### config.mk
export PLATFORM = asap7
export DESIGN_NAME = retire_trace_flat
export DESIGN_NICKNAME = d
export VERILOG_FILES = /design/src/rtl/retire_trace_if.sv /design/src/rtl/retire_trace.sv /design/src/flat_wrapper.sv
export SDC_FILE = /design/constraint.sdc
export NUM_CORES = 1
export LEC_CHECK = 0
export BUFFER_PORTS_ARGS = -buffer_cell BUFx3_ASAP7_75t_R
export CORE_ASPECT_RATIO = 0.7
export CORE_MARGIN = 0.5
export CORE_UTILIZATION = 62
export CORNER = TC
export CTS_CLUSTER_SIZE = 8
export DETAILED_ROUTE_END_ITERATION = 7
export GPL_TIMING_DRIVEN = 0
export PLACE_DENSITY = 0.82
export SLEW_MARGIN = 20
export SYNTH_ARGS = -nofsm -noshare
export SYNTH_HDL_FRONTEND = slang
export SYNTH_SLANG_ARGS = --single-unit
### constraint.sdc
# times in ps, capacitances in fF
create_clock -name clk -period 620 [get_ports clk]
set_clock_uncertainty 5 [all_clocks]
set_input_delay 124 -clock clk [delete_from_list [all_inputs] [get_ports clk]]
set_output_delay 124 -clock clk [all_outputs]
set_load 0.5 [all_outputs]
### src/rtl/retire_trace_if.sv
// Valid/ready stream carrying retired-instruction trace records.
// The master drives the valid and data signals, and the slave drives ready.
interface retire_trace_if #(
    parameter int unsigned DATA_W = 72
) ();
    logic              trace_valid;
    logic              trace_ready;
    logic [DATA_W-1:0] trace_data;

    modport master (output trace_valid, output trace_data, input trace_ready);
    modport slave  (input trace_valid, input trace_data, output trace_ready);
endinterface

### src/rtl/retire_trace.sv
// Captures {opcode, register snapshot} at every instruction retirement into a
// show-ahead FIFO. The FIFO is drained over a valid/ready trace stream.
module retire_trace #(
    parameter int unsigned          DEPTH    = 8,
    parameter int unsigned          OP_SIZE  = 8,
    parameter int unsigned          RES_SIZE = 64,
    parameter logic [OP_SIZE-1:0]   STOP_OP  = 8'h10
) (
    input  logic                        clk,
    input  logic                        rst,
    input  logic                        clr,
    input  logic [1:0]                  t_cycle,
    input  logic [2:0]                  m_cycle,
    input  logic [2:0]                  m_count,
    input  logic                        hold,
    input  logic [OP_SIZE-1:0]          instruction,
    input  logic [RES_SIZE-1:0]         regs,
    retire_trace_if.master              trace,
    output logic [$clog2(DEPTH):0]      level,
    output logic [31:0]                 retired_count,
    output logic [15:0]                 dropped_count,
    output logic                        overflow,
    output logic                        stop_seen
);
    localparam int unsigned AW    = $clog2(DEPTH);
    localparam int unsigned REC_W = OP_SIZE + RES_SIZE;

    logic [REC_W-1:0] mem [DEPTH];
    logic [AW-1:0]    wr_ptr;
    logic [AW-1:0]    rd_ptr;
    logic [AW-1:0]    rd_next;
    logic [AW:0]      level_next;
    logic [REC_W-1:0] record;
    logic [REC_W-1:0] head_next;
    logic [REC_W-1:0] data_q;
    logic             ret;
    logic             ret_q;
    logic             push_att;
    logic             full;
    logic             pop;
    logic             wr;
    logic             drop;

    always_comb begin
        record     = {instruction, regs};
        ret        = (t_cycle == 2'b11) && ((m_count - m_cycle) == 3'd1)
                     && !hold && !stop_seen;
        push_att   = ret && !ret_q;
        full       = (level == (AW+1)'(DEPTH));
        pop        = trace.trace_valid && trace.trace_ready;
        wr         = push_att && (!full || pop);
        drop       = push_att && full && !pop;
        rd_next    = rd_ptr + AW'(pop);
        level_next = level + (AW+1)'(wr) - (AW+1)'(pop);
        // The registered head must take the incoming record directly when it
        // lands in the slot that becomes the head on this edge.
        head_next  = (wr && (wr_ptr == rd_next)) ? record : mem[rd_next];
    end

    always_ff @(posedge clk) begin
        if (wr && !clr) begin
            mem[wr_ptr] <= record;
        end
    end

    always_ff @(posedge clk or negedge rst) begin
        if (!rst) begin
            wr_ptr        <= '0;
            rd_ptr        <= '0;
            level         <= '0;
            data_q        <= '0;
            ret_q         <= 1'b0;
            retired_count <= '0;
            dropped_count <= '0;
            overflow      <= 1'b0;
            stop_seen     <= 1'b0;
        end else if (clr) begin
            wr_ptr        <= '0;
            rd_ptr        <= '0;
            level         <= '0;
            data_q        <= '0;
            ret_q         <= 1'b0;
            retired_count <= '0;
            dropped_count <= '0;
            overflow      <= 1'b0;
            stop_seen     <= 1'b0;
        end else begin
            ret_q <= ret;
            level <= level_next;
            if (wr) begin
                wr_ptr <= wr_ptr + 1'b1;
            end
            if (pop) begin
                rd_ptr <= rd_next;
            end
            if (level_next != '0) begin
                data_q <= head_next;
            end
            if (push_att) begin
                retired_count <= retired_count + 32'd1;
                if (instruction == STOP_OP) begin
                    stop_seen <= 1'b1;
                end
            end
            if (drop) begin
                overflow <= 1'b1;
                if (dropped_count != 16'hFFFF) begin
                    dropped_count <= dropped_count + 16'd1;
                end
            end
        end
    end

    assign trace.trace_valid = (level != '0);
    assign trace.trace_data  = data_q;
endmodule

### src/flat_wrapper.sv
// flat-port wrapper written by rule: the top's interface ports become plain ports
module retire_trace_flat 
#(
    parameter int unsigned          DEPTH    = 8,
    parameter int unsigned          OP_SIZE  = 8,
    parameter int unsigned          RES_SIZE = 64,
    parameter logic [OP_SIZE-1:0]   STOP_OP  = 8'h10
)
  (clk, rst, clr, t_cycle, m_cycle, m_count, hold, instruction, regs, level, retired_count, dropped_count, overflow, stop_seen, trace_trace_valid, trace_trace_data, trace_trace_ready);
  retire_trace_if #(.DATA_W(72)) trace_i ();
  input  logic clk;
  input  logic rst;
  input  logic clr;
  input  logic [1:0] t_cycle;
  input  logic [2:0] m_cycle;
  input  logic [2:0] m_count;
  input  logic hold;
  input  logic [OP_SIZE-1:0] instruction;
  input  logic [RES_SIZE-1:0] regs;
  output logic [$clog2(DEPTH):0] level;
  output logic [31:0] retired_count;
  output logic [15:0] dropped_count;
  output logic overflow;
  output logic stop_seen;
  output wire logic [$bits(trace_i.trace_valid)-1:0] trace_trace_valid;
  output wire logic [$bits(trace_i.trace_data)-1:0] trace_trace_data;
  input wire logic [$bits(trace_i.trace_ready)-1:0] trace_trace_ready;
  assign trace_trace_valid = trace_i.trace_valid;
  assign trace_trace_data = trace_i.trace_data;
  assign trace_i.trace_ready = trace_trace_ready;
  retire_trace #(.DEPTH(DEPTH), .OP_SIZE(OP_SIZE), .RES_SIZE(RES_SIZE), .STOP_OP(STOP_OP)) u_core (.clk(clk), .rst(rst), .clr(clr), .t_cycle(t_cycle), .m_cycle(m_cycle), .m_count(m_count), .hold(hold), .instruction(instruction), .regs(regs), .trace(trace_i), .level(level), .retired_count(retired_count), .dropped_count(dropped_count), .overflow(overflow), .stop_seen(stop_seen));
endmodule
### asap7_excerpts/config.mk
# Excerpt of asap7/config.mk
# A value set with ?= is a default, which the design's own settings replace.
export DONT_USE_CELLS          = *x1p*_ASAP7* *xp*_ASAP7*
export DONT_USE_CELLS          += SDF* ICG*
export PLACE_DENSITY ?= 0.60
export MIN_ROUTING_LAYER       ?= M2
export MIN_CLK_ROUTING_LAYER   ?= M4
export MAX_ROUTING_LAYER       ?= M7
### asap7_excerpts/tech.lef
# Excerpt of asap7/lef/asap7_tech_1x_201209.lef
LAYER M2
  TYPE ROUTING ;
  DIRECTION HORIZONTAL ;
  WIDTH 0.018 ;
  PITCH 0.045 0.036 ;
END M2
LAYER M3
  TYPE ROUTING ;
  DIRECTION VERTICAL ;
  PITCH 0.036 ;
  WIDTH 0.018 ;
END M3
LAYER M4
  TYPE ROUTING ;
  DIRECTION HORIZONTAL ;
  PITCH 0.048 ;
  WIDTH 0.024 ;
END M4
LAYER M5
  TYPE ROUTING ;
  DIRECTION VERTICAL ;
  PITCH 0.048 ;
  WIDTH 0.024 ;
END M5
LAYER M6
  TYPE ROUTING ;
  DIRECTION HORIZONTAL ;
  PITCH 0.064 ;
  WIDTH 0.032 ;
END M6
LAYER M7
  TYPE ROUTING ;
  DIRECTION VERTICAL ;
  PITCH 0.064 ;
  WIDTH 0.032 ;
  TYPE ROUTING ;
  DIRECTION VERTICAL ;
END M7
# Excerpt of asap7/lef/asap7sc7p5t_28_R_1x_220121a.lef
SITE asap7sc7p5t
  CLASS CORE ;
  SIZE 0.054 BY 0.270 ;
END asap7sc7p5t
### asap7_excerpts/setRC.tcl
# Excerpt of asap7/setRC.tcl
# kohm/um and fF/um, for estimates until the routed wires are extracted.
set_layer_rc -layer M2 -resistance 4.62311E-02 -capacitance 1.84542E-01
set_layer_rc -layer M3 -resistance 3.63251E-02 -capacitance 1.53955E-01
set_layer_rc -layer M4 -resistance 2.03083E-02 -capacitance 1.89434E-01
set_layer_rc -layer M5 -resistance 1.93005E-02 -capacitance 1.71593E-01
set_layer_rc -layer M6 -resistance 1.18619E-02 -capacitance 1.76146E-01
set_layer_rc -layer M7 -resistance 1.25311E-02 -capacitance 1.47030E-01
set_wire_rc -signal -resistance 3.23151E-02 -capacitance 1.73323E-01
set_wire_rc -clock -resistance 5.13971E-02 -capacitance 1.44549E-01
### asap7_excerpts/cells.lib
/* Parts of the Liberty data used for synthesis and timing (excerpt, values as in the source).
   Cells: for some kinds of gate, the type with the most instances after synthesis. Some cells of
   the worst setup path after synthesis are included. Some of that path's arcs have their delay
   table, in full. The other tables are samples, cut to their first index points. All files have the
   units and conditions of the first. Everything else is left out. */
/* asap7/lib/NLDM/asap7sc7p5t_INVBUF_RVT_TT_nldm_220122.lib.gz */
library (asap7sc7p5t_INVBUF_RVT_TT_nldm_211120) {
  delay_model : table_lookup;
  capacitive_load_unit (1,ff);
  leakage_power_unit : "1pW";
  time_unit : "1ps";
  voltage_unit : "1V";
  input_threshold_pct_fall : 50;
  input_threshold_pct_rise : 50;
  nom_temperature : 25;
  nom_voltage : 0.7;
  output_threshold_pct_fall : 50;
  output_threshold_pct_rise : 50;
  slew_lower_threshold_pct_fall : 10;
  slew_lower_threshold_pct_rise : 10;
  slew_upper_threshold_pct_fall : 90;
  slew_upper_threshold_pct_rise : 90;
  operating_conditions (PVT_0P7V_25C) {
    process : 1;
    temperature : 25;
    voltage : 0.7;
  }
  lu_table_template (delay_template_7x7_x1) {
    variable_1 : input_net_transition;
    variable_2 : total_output_net_capacitance;
  }
  cell (BUFx2_ASAP7_75t_R) {
    area : 0.0729;
    leakage_power () {
      value : 136.426;
    }
    pin (Y) {
      direction : output;
      function : "A";
    }
    pin (A) {
      direction : input;
      capacitance : 0.534279;
      rise_capacitance : 0.534279;
      fall_capacitance : 0.53423;
    }
  }
  cell (INVx1_ASAP7_75t_R) {
    area : 0.04374;
    pin (Y) {
      direction : output;
      function : "!A";
      timing () {
        related_pin : "A";
        timing_sense : negative_unate;
        timing_type : combinational;
        cell_fall (delay_template_7x7_x1) {
          index_1 ("5, 10, 20, 40, 80, 160, 320");
          index_2 ("0.72, 1.44, 2.88, 5.76, 11.52, 23.04, 46.08");
          values ( \
            "6.00518, 8.39622, 13.0781, 22.4237, 41.1426, 78.379, 153.031", \
            "7.71302, 10.1596, 14.8368, 24.1492, 42.761, 80.0613, 154.617", \
            "10.1061, 13.3743, 18.4017, 27.697, 46.399, 83.5346, 158.105", \
            "13.269, 17.8226, 24.5832, 35.049, 53.655, 90.7296, 165.181", \
            "17.3575, 23.7179, 33.1966, 47.1425, 68.0362, 105.158, 179.514", \
            "22.5185, 31.2389, 44.3655, 63.7283, 92.1292, 134.491, 208.906", \
            "28.6074, 40.4989, 58.5851, 85.3283, 124.678, 182.428, 267.697" \
          );
        }
      }
    }
    pin (A) {
      direction : input;
      capacitance : 0.619928;
      rise_capacitance : 0.619928;
      fall_capacitance : 0.619647;
    }
  }
}
/* asap7/lib/NLDM/asap7sc7p5t_OA_RVT_TT_nldm_211120.lib.gz */
library (asap7sc7p5t_OA_RVT_TT_nldm_211120) {
  power_lut_template (power_template_7x7_x1) {
    variable_1 : input_transition_time;
    variable_2 : total_output_net_capacitance;
  }
  cell (OA21x2_ASAP7_75t_R) {
    area : 0.10206;
    leakage_power () {
      value : 177.822;
    }
    pin (Y) {
      direction : output;
      function : "(A1 * B) + (A2 * B)";
      internal_power () {
        related_pin : "B";
        when : "(!A1 * A2)";
        rise_power (power_template_7x7_x1) {
          index_1 ("5, 10, 20");
          index_2 ("1.44, 2.88");
          values ( \
            "0.171632, 0.179926", \
            "0.167973, 0.176017", \
            "0.163838, 0.167562" \
          );
        }
      }
    }
    pin (A1) {
      direction : input;
      capacitance : 0.554684;
      rise_capacitance : 0.547145;
      fall_capacitance : 0.554684;
    }
    pin (A2) {
      direction : input;
      capacitance : 0.584891;
      rise_capacitance : 0.583924;
      fall_capacitance : 0.584891;
    }
    pin (B) {
      direction : input;
      capacitance : 0.572654;
      rise_capacitance : 0.572654;
      fall_capacitance : 0.565111;
    }
  }
}
/* asap7/lib/NLDM/asap7sc7p5t_SEQ_RVT_TT_nldm_220123.lib */
library (asap7sc7p5t_SEQ_RVT_TT_nldm_220123) {
  power_lut_template (passive_power_template_7x1) {
    variable_1 : input_transition_time;
  }
  cell (DFFHQNx1_ASAP7_75t_R) {
    area : 0.2916;
    leakage_power () {
      value : 229.737;
    }
    pin (QN) {
      direction : output;
      function : "IQN";
    }
    pin (CLK) {
      direction : input;
      capacitance : 0.474736;
      rise_capacitance : 0.474467;
      fall_capacitance : 0.474736;
      internal_power () {
        when : "(!D * !QN)";
        fall_power (passive_power_template_7x1) {
          index_1 ("5, 10, 20");
          values ( \
            "0.573837, 0.570405, 0.564506" \
          );
        }
      }
    }
    pin (D) {
      direction : input;
      capacitance : 0.558822;
      rise_capacitance : 0.558822;
      fall_capacitance : 0.555706;
    }
    ff (IQN,IQNN) {
      clocked_on : "CLK";
      next_state : "!D";
    }
  }
}
/* asap7/lib/NLDM/asap7sc7p5t_SIMPLE_RVT_TT_nldm_211120.lib.gz */
library (asap7sc7p5t_SIMPLE_RVT_TT_nldm_211120) {
  lu_table_template (delay_template_7x7_x1) {
    variable_1 : input_net_transition;
    variable_2 : total_output_net_capacitance;
  }
  cell (NAND2x1_ASAP7_75t_R) {
    area : 0.08748;
    leakage_power () {
      value : 91.2355;
    }
    pin (Y) {
      direction : output;
      function : "(!A) + (!B)";
    }
    pin (A) {
      direction : input;
      capacitance : 0.990183;
      rise_capacitance : 0.990183;
      fall_capacitance : 0.953971;
    }
    pin (B) {
      direction : input;
      capacitance : 0.990331;
      rise_capacitance : 0.988843;
      fall_capacitance : 0.990331;
    }
  }
  cell (NOR2x1_ASAP7_75t_R) {
    area : 0.08748;
    pin (Y) {
      direction : output;
      function : "(!A * !B)";
      timing () {
        related_pin : "B";
        timing_sense : negative_unate;
        timing_type : combinational;
        cell_fall (delay_template_7x7_x1) {
          index_1 ("5, 10, 20, 40, 80, 160, 320");
          index_2 ("0.72, 1.44, 2.88, 5.76, 11.52, 23.04, 46.08");
          values ( \
            "7.43746, 9.9339, 14.7059, 24.0768, 42.7838, 80.1094, 154.764", \
            "9.06089, 11.5417, 16.4448, 25.7787, 44.5342, 81.8424, 156.466", \
            "11.6821, 14.8341, 19.867, 29.299, 48.0189, 85.2409, 159.968", \
            "15.2783, 19.5744, 26.2043, 36.3938, 55.0684, 92.5107, 166.811", \
            "20.1884, 25.9605, 35.1044, 48.7026, 69.7167, 107.044, 181.205", \
            "26.9752, 34.8514, 47.2917, 66.0905, 94.0984, 135.964, 210.14", \
            "36.3657, 47.0843, 63.6853, 89.4632, 127.108, 184.665, 268.804" \
          );
        }
      }
    }
    pin (A) {
      direction : input;
      capacitance : 1.00136;
      rise_capacitance : 0.963743;
      fall_capacitance : 1.00136;
    }
    pin (B) {
      direction : input;
      capacitance : 1.01718;
      rise_capacitance : 1.01718;
      fall_capacitance : 1.01471;
    }
  }
  cell (OR5x1_ASAP7_75t_R) {
    area : 0.11664;
    pin (Y) {
      direction : output;
      function : "(A) + (B) + (C) + (D) + (E)";
      timing () {
        related_pin : "A";
        timing_sense : positive_unate;
        timing_type : combinational;
        cell_fall (delay_template_7x7_x1) {
          index_1 ("5, 10, 20, 40, 80, 160, 320");
          index_2 ("0.72, 1.44, 2.88, 5.76, 11.52, 23.04, 46.08");
          values ( \
            "36.8071, 41.353, 48.6272, 60.4878, 81.0012, 119.188, 194.038", \
            "37.5952, 42.1319, 49.4016, 61.2732, 81.7868, 119.969, 194.811", \
            "39.6662, 44.2094, 51.4692, 63.3391, 83.8925, 122.037, 196.901", \
            "45.0645, 49.4377, 56.6735, 68.7139, 89.2753, 127.391, 202.287", \
            "54.0777, 58.7202, 66.1094, 78.1715, 98.5103, 136.784, 211.576", \
            "67.3983, 72.0429, 79.4528, 91.5553, 112.456, 150.986, 225.877", \
            "86.2569, 91.3005, 98.9752, 111.239, 132.192, 170.899, 246.521" \
          );
        }
      }
    }
    pin (A) {
      direction : input;
      capacitance : 0.516661;
      rise_capacitance : 0.516661;
      fall_capacitance : 0.515297;
    }
    pin (B) {
      direction : input;
      capacitance : 0.469667;
      rise_capacitance : 0.458156;
      fall_capacitance : 0.469667;
    }
    pin (C) {
      direction : input;
      capacitance : 0.468006;
      rise_capacitance : 0.456165;
      fall_capacitance : 0.468006;
    }
    pin (D) {
      direction : input;
      capacitance : 0.468636;
      rise_capacitance : 0.457041;
      fall_capacitance : 0.468636;
    }
    pin (E) {
      direction : input;
      capacitance : 0.505944;
      rise_capacitance : 0.493509;
      fall_capacitance : 0.505944;
    }
  }
}
Word-level counts from Yosys, hierarchy flattened --
Memory sizes are Yosys's and may differ from the RTL's. Index checks and enable logic that the tools add are counted.
Word-level totals: memories kept 1, latch bits 0, register bits after elaboration 133, output and inout bits 127, bits in read-only memories 0, bits in writable memories 576, logic and storage cells 72, input port bits 85
Memories:
- u_core.mem | words 8, bits a word 72, rd ports 1, clocked after Yosys merged registers in 0, wr ports 1, line retire_trace.sv:28 | logic [REC_W-1:0] mem [DEPTH];
Cells by class: magnitude comparators 0, multiply operators 0, shift operators 0, add/subtract/negate cells 7, eq/ne operators 6, reductions and logical operators 28, divide/modulo/power cells 0, bitwise logic cells 0, multiplexer cells 21
Operator list (number):
- two-way mux 72 bit | 3
- two-way mux 32 bit | 2
- two-way mux 16 bit | 3
- adder 32 x 1 -> 32 bit (second input constant) | 1
- adder 16 x 1 -> 16 bit (second input constant) | 1
- != test 16 bit (second input constant) | 1
- nonzero test 2 bit | 7
- two-way mux 3 bit | 4
- logical AND 1 bit | 10
- equality test 8 x 5 -> 1 bit (second input constant) | 1
- two-way mux 1 bit | 8
- nonzero test 4 bit | 2
- logical NOT 1 bit | 6
- adder 4 x 1 -> 4 bit | 1
- equality test 4 bit (second input constant) | 1
- two-way mux 4 bit | 1
- AND reduction 2 bit | 2
- subtractor 4 x 1 -> 4 bit | 1
- adder 3 x 1 -> 3 bit | 1
- adder 3 x 1 -> 3 bit (second input constant) | 1
- equality test 3 x 1 -> 1 bit (second input constant) | 1
- equality test 3 bit | 1
- subtractor 3 bit | 1
- equality test 2 bit (second input constant) | 1
- logical OR 1 bit | 1

Longest topological paths before layout --
word-level depth 12, gate-level depth with buffers 17, gate-level depth less buffers 15

Least setup slack after synthesis --
OpenSTA, ideal clock, no wires.
kind input-to-reg, start point input port m_count[0], end point register u_core.data_q[70], in the netlist u_core.trace.trace_data[70], stages on the path 17, data required time 587.3 ps, path slack 22.2 ps, data arrival time 565.1 ps, path buffers 2, cells stage by stage INVx1 AND2x2 FAx1 XNOR2x1 XNOR2x2 AND4x1 NAND2x1 NOR2x1 FAx1 XNOR2x2 XNOR2x2 INVx1 OR5x1 BUFx2 BUFx2 OA31x2 AOI22x1
On the way: word-level cells in the longest chain between the ends 11
RTL lines:
- from (decl) | line flat_wrapper.sv:16 | input logic [2:0] m_count;
- subtractor 3 bit (*) | line retire_trace.sv:46 | ret = (t_cycle == 2'b11) && ((m_count - m_cycle) == 3'd1)
- equality test 3 x 1 -> 1 bit (*) | line retire_trace.sv:46
- logical AND 1 bit (*) | line retire_trace.sv:46
- logical AND 1 bit (*) (2 in series) | line retire_trace.sv:47 | && !hold && !stop_seen;
- logical AND 1 bit (*) | line retire_trace.sv:48 | push_att = ret && !ret_q;
- logical AND 1 bit (*) | line retire_trace.sv:51 | wr = push_att && (!full || pop);
- adder 4 x 1 -> 4 bit or logical AND 1 bit (tied branches) | line retire_trace.sv:54, retire_trace.sv:57
- subtractor 4 x 1 -> 4 bit or two-way mux 72 bit (tied branches) | line retire_trace.sv:54, retire_trace.sv:57
- nonzero test 4 bit or two-way mux 72 bit (tied branches) | line retire_trace.sv:96 | if (level_next != '0) begin
- nonzero test 2 bit (no source line) or two-way mux 72 bit (tied branches)
- to (signal assigned) | line retire_trace.sv:97 | data_q <= head_next;
- to (decl) | line retire_trace.sv:35 | logic [REC_W-1:0] data_q;
Every way passes the cells marked *; elsewhere a longest branch is shown, timed or not. The select of a mux whose other input is x is not followed. A chain may end at the register's enable or synchronous reset.

Worst setup path in the final report --
start point register u_core.level[2], end point register u_core.data_q[34], in the netlist u_core.trace.trace_data[34]
On the way: word-level cells in the longest chain between the ends 8
RTL lines:
- from (decl) | line retire_trace.sv:19 | output logic [$clog2(DEPTH):0] level,
- from (signal assigned) | line retire_trace.sv:89 | level <= level_next;
- equality test 4 bit or nonzero test 4 bit (tied branches) | line retire_trace.sv:49, retire_trace.sv:114
- logical NOT 1 bit or logical AND 1 bit (tied branches) | line retire_trace.sv:51, retire_trace.sv:50
- logical OR 1 bit or adder 3 x 1 -> 3 bit (tied branches) | line retire_trace.sv:51, retire_trace.sv:53
- logical AND 1 bit or equality test 3 bit (tied branches) | line retire_trace.sv:51, retire_trace.sv:57
- adder 4 x 1 -> 4 bit or logical AND 1 bit (tied branches) | line retire_trace.sv:54, retire_trace.sv:57
- subtractor 4 x 1 -> 4 bit or two-way mux 72 bit (tied branches) | line retire_trace.sv:54, retire_trace.sv:57
- nonzero test 4 bit or two-way mux 72 bit (tied branches) | line retire_trace.sv:96
- nonzero test 2 bit (no source line) or two-way mux 72 bit (tied branches)
Several ways; a longest one is shown, not always the timed one. The select of a mux whose other input is x is not followed.

Cells and area after synthesis, for the excerpt's cell types --
Cells by type:
- DFFHQNx1 | number 576, area of all instances 167.962 um^2
- NAND2x1 | number 576, area of all instances 50.388 um^2
- OA21x2 | number 570, area of all instances 58.174 um^2
- BUFx2 | number 474, area of all instances 34.555 um^2
- INVx1 | number 189, area of all instances 8.267 um^2
- NOR2x1 | number 120, area of all instances 10.498 um^2
- OR5x1 | number 12, area of all instances 1.400 um^2
- other types (33) | number 2170, area of all instances 257.833 um^2
- all cells | number 4687, area of all instances 589.076 um^2

Cell delays on the worst setup path before layout --
OpenSTA, ideal clock, no wires.
Launch: kind input-to-reg, input arrival 124.0 ps
Arc by arc:
- INVx1 | arc A->Y, edges rise->fall, slew at the input 0.0 ps, load 0.47 fF, cell delay 3.5 ps
- AND2x2 | arc A->Y, edges fall->fall, slew at the input 4.2 ps, load 1.49 fF, cell delay 19.8 ps
- FAx1 | arc CI->CON, edges fall->rise, slew at the input 10.2 ps, load 1.51 fF, cell delay 26.5 ps
- XNOR2x1 | arc B->Y, edges rise->rise, slew at the input 46.3 ps, load 1.91 fF, cell delay 30.8 ps
- XNOR2x2 | arc B->Y, edges rise->fall, slew at the input 27.5 ps, load 3.45 fF, cell delay 44.5 ps
- AND4x1 | arc C->Y, edges fall->fall, slew at the input 18.7 ps, load 4.33 fF, cell delay 32.8 ps
- NAND2x1 | arc B->Y, edges fall->rise, slew at the input 31.9 ps, load 1.56 fF, cell delay 20.7 ps
- NOR2x1 | arc B->Y, edges rise->fall, slew at the input 23.9 ps, load 1.49 fF, cell delay 16.0 ps
- FAx1 | arc CI->CON, edges fall->rise, slew at the input 18.3 ps, load 0.97 fF, cell delay 24.6 ps
- XNOR2x2 | arc A->Y, edges rise->fall, slew at the input 44.9 ps, load 0.84 fF, cell delay 42.5 ps
- XNOR2x2 | arc B->Y, edges fall->rise, slew at the input 10.2 ps, load 2.10 fF, cell delay 31.3 ps
- INVx1 | arc A->Y, edges rise->fall, slew at the input 15.6 ps, load 0.52 fF, cell delay 8.2 ps
- OR5x1 | arc A->Y, edges fall->fall, slew at the input 8.0 ps, load 0.53 fF, cell delay 36.1 ps
- BUFx2 | arc A->Y, edges fall->fall, slew at the input 14.8 ps, load 4.73 fF, cell delay 28.3 ps
- BUFx2 | arc A->Y, edges fall->fall, slew at the input 20.3 ps, load 4.94 fF, cell delay 30.7 ps
- OA31x2 | arc B1->Y, edges fall->fall, slew at the input 21.1 ps, load 0.98 fF, cell delay 31.0 ps
- AOI22x1 | arc B1->Y, edges fall->rise, slew at the input 11.8 ps, load 0.56 fF, cell delay 13.8 ps
End of the path: data arrival time 565.1 ps, data required time 587.3 ps, path slack 22.2 ps

==> metrics.txt <==
final instance count without filler cells 5339; RSZ-0062 raised after global routing no; combined global-route utilization of all metal layers 0.214; root buf cell BUFx8_ASAP7_75t_R; routed via count divided by cell count between 9 and 10; initial cell density of the core 0.625; largest fanout on the critical path 10; routability-driven placement congestion ratio ~0.67; max-slew headroom at the worst pin 0.512; netlist area before placement 589 sq um; std cell rows 95; part of the Yosys area used for sequential elements 0.371; final worst path period share 0.973; average cell area after synthesis 0.126 sq um; 1st-pass router iterations 5; Slew @ Worst Pin 156 ps; reported max-cap violation count 0; Hold/Removal Path Class in -> async; net total in the final layout 5147; number of distinct library cell variants in the gate-level netlist after synthesis 40; utilization after layout 0.688; Post-DP HPWL 13300 um; number of max-slew violations in the final report 0; number of buffers created by CTS 98; outcome complete, no violations; Die X 37.8 um; leading post-synthesis cells by cell area DFFHQNx1_ASAP7_75t_R, OA21x2_ASAP7_75t_R, DFFASRHQNx1_ASAP7_75t_R; pin count of the biggest net entering global routing 50; Worst EP arrival 677 ps; die extent in y 26.8 um; H-tree levels 3; count of endpoints failing hold in the final timing report 0; drt wl/cell 3.49 um; first-pass GRT wire length 26000 um; kind of start point of the critical path register; Worst IR Drop VDD 0.00435 V; total wirelength of the detailed-routed design 18600 um; Core ar. roughly 940 sq um; Diodes inserted 0; layout overhead on the synthesized area 10.2%; remaining global-route overflow 0; Commonest cells post-synth DFFHQNx1_ASAP7_75t_R, NAND2x1_ASAP7_75t_R, OA21x2_ASAP7_75t_R; synthesized netlist cell count between 4000 and 5000; share of cells above drive strength 1 0.351; via count between 50000 and 60000; fraction of the mapped netlist area in adder cells 0.000693; number of failing setup endpoints in the final timing report 0; number of DRC violations after detailed-routing iteration 0 1350; area leader, netlist DFFHQNx1_ASAP7_75t_R; ys flop type DFFHQNx1_ASAP7_75t_R; fraction of synthesis flops using an asynchronous set or reset pin 0.188; clk buf depth 3; overall power after layout 4920 uW; post-synthesis simple-gate area fraction 0.312; P per Cell Area around 7600 nW/um^2; main combinational cell family by area after synthesis simple AND/OR/NAND/NOR gates; Leak 0.659 uW; DRC violations left 0; Final Critical Period 603 ps; highest achievable clock rate between 1.5 and 2 GHz; later-pin clock latency in the skew report 111 ps; critical path class reg -> reg; clock tree sinks 709; register bit total from synthesis ~700; count of buffers from port buffering 137; Clock Pin Slew Worst Setup and Hold Paths roughly 11 ps; post-synthesis xor/xnor area fraction 0.00743; YS warnings 1; CTS tree done; fraction of post-synthesis cell area in the top cell type by area 0.285; via count of the first global-routing pass 42193; total I/O pin count 212; Die ar. 1010 sq um; worst path required time a little under 700 ps; number of cells after detailed placement 5196; Worst setup EP type register; Compound-Gate Fraction of Synth Area 0.228; Post-DRT Antenna Nets 0
power breakdown:
group | switching [uW] | leakage, uW | internal (uW) | total [uW]
combinational | 861 | 0.463 | 752 | 1610
sequential | 89.6 | 0.144 | 1480 | 1570
clock | 613 | 0.0525 | 1120 | 1730
total | 1560 | 0.659 | 3350 | 4920
cells in the final DEF, fill, tap and decap left out, types with 122 or more instances in the layout:
cell / synthesis / final
AND3x1_ASAP7_75t_R: 392 / 392
AO21x1_ASAP7_75t_R: 247 / 247
DFFASRHQNx1_ASAP7_75t_R: 133 / 133
BUFx2_ASAP7_75t_R: 474 / 508
BUFx3_ASAP7_75t_R: 43 / 184
OR3x1_ASAP7_75t_R: 366 / 366
NAND2x1_ASAP7_75t_R: 576 / 576
OR2x2_ASAP7_75t_R: 194 / 194
INVx1_ASAP7_75t_R: 189 / 189
DFFHQNx1_ASAP7_75t_R: 576 / 576
OA21x2_ASAP7_75t_R: 570 / 570
AO32x1_ASAP7_75t_R: 126 / 126
OR4x1_ASAP7_75t_R: 130 / 130
AND2x2_ASAP7_75t_R: 122 / 122
TIEHIx1_ASAP7_75t_R: 1 / 133
sequential cells by signal, summed over array words and instances, names as in the netlist:
register	flops
u_core.mem	576
u_core.trace.trace_data	72
u_core.retired_count	32
u_core.dropped_count	16
u_core.level	4
u_core.rd_ptr	3
u_core.wr_ptr	3
u_core.overflow	1
u_core.ret_q	1
u_core.stop_seen	1
path summary, 6_finish.rpt:
path | end | slack (ps) | from | cells after the start
min in group clk | u_core.mem[6][46] | 45 | regs[46] | 2
max in group asynchronous | u_core.trace.trace_data[37] | 461 | rst | 2
min | u_core.retired_count[29] | 22 | rst | 1
max | u_core.trace.trace_data[34] | 17 | u_core.level[2] | 15
min reg2reg | u_core.trace.trace_data[22] | 52 | u_core.trace.trace_data[22] | 1
max reg2reg | u_core.trace.trace_data[34] | 17 | u_core.level[2] | 15
critical path, cell delays in order, from the launching register on:
cell,delay (ps)
DFFASRHQNx1_ASAP7_75t_R,54
BUFx3_ASAP7_75t_R,30
AND4x1_ASAP7_75t_R,23
BUFx3_ASAP7_75t_R,28
BUFx2_ASAP7_75t_R,40
BUFx2_ASAP7_75t_R,46
OR3x1_ASAP7_75t_R,44
FAx1_ASAP7_75t_R,34
XNOR2x2_ASAP7_75t_R,43
XNOR2x2_ASAP7_75t_R,34
INVx1_ASAP7_75t_R,10
OR5x1_ASAP7_75t_R,40
BUFx3_ASAP7_75t_R,35
BUFx2_ASAP7_75t_R,49
OA21x2_ASAP7_75t_R,31
AOI22x1_ASAP7_75t_R,14
layer usage:
metal | GRT usage | share of wire | up-vias | routed length (um)
M7 | 0.000446 | 0.00021 | - | 4
M6 | 0.00148 | 0.0026 | 6 | 48
M5 | 0.0486 | 0.037 | 66 | 692
M4 | 0.125 | 0.23 | 791 | 4200
M3 | 0.379 | 0.42 | 6077 | 7840
M2 | 0.506 | 0.31 | 26401 | 5840
M1 | - | - | 17132 | -
per-stage QoR:
step / TNS, ps / cell area [sq um] / hold slack (ps) / worst slack (ps)
after floorplan: 0 / 595 / 50.2 / 22.2
after global placement: -4537 / 614 / 51.9 / -76.7
after detailed placement: -4864 / 615 / 52.1 / -81.0
after CTS: 0 / 649 / 17.8 / 6.73
after global routing: 0 / 649 / 19.0 / 10.4
final: 0 / 649 / 22.4 / 17.0
area by class of cell:
| cell class | count | area, sq um |
|---|---|---|
| Inverter | 191 | 8.38 |
| Timing Repair Buffer | 141 | 13.1 |
| Tie cell | 133 | 5.82 |
| Sequential cell | 709 | 218 |
| Clock buffer | 139 | 34.0 |
| Clock inverter | 2 | 0.292 |
| Fill cell | 4949 | 294 |
| Tap cell | 238 | 6.94 |
| Multi-Input combinational cell | 3262 | 323 |
| Buffer | 524 | 39.3 |
timing repair:
action | CTS | global route
pin swaps | 0 | 0
endpoints found under the setup margin | 1 | 28
hold buffers | 0 | 0
gates resized for setup | 0 | 3
setup buffers | 1 | 1
gates cloned | 0 | 0
kinds of logic (layout without fill, tap and decap cells):
family,count (synthesis),in the layout
AO/OA/AOI/OAI,1198,1198
AND/OR/NAND/NOR,2035,2035
flip-flops,709,709
XOR/XNOR,27,27
other,1,133
buffers and inverters,715,997
adder cells (fa/ha/maj),2,2
Power figures use the tool's default switching activity.
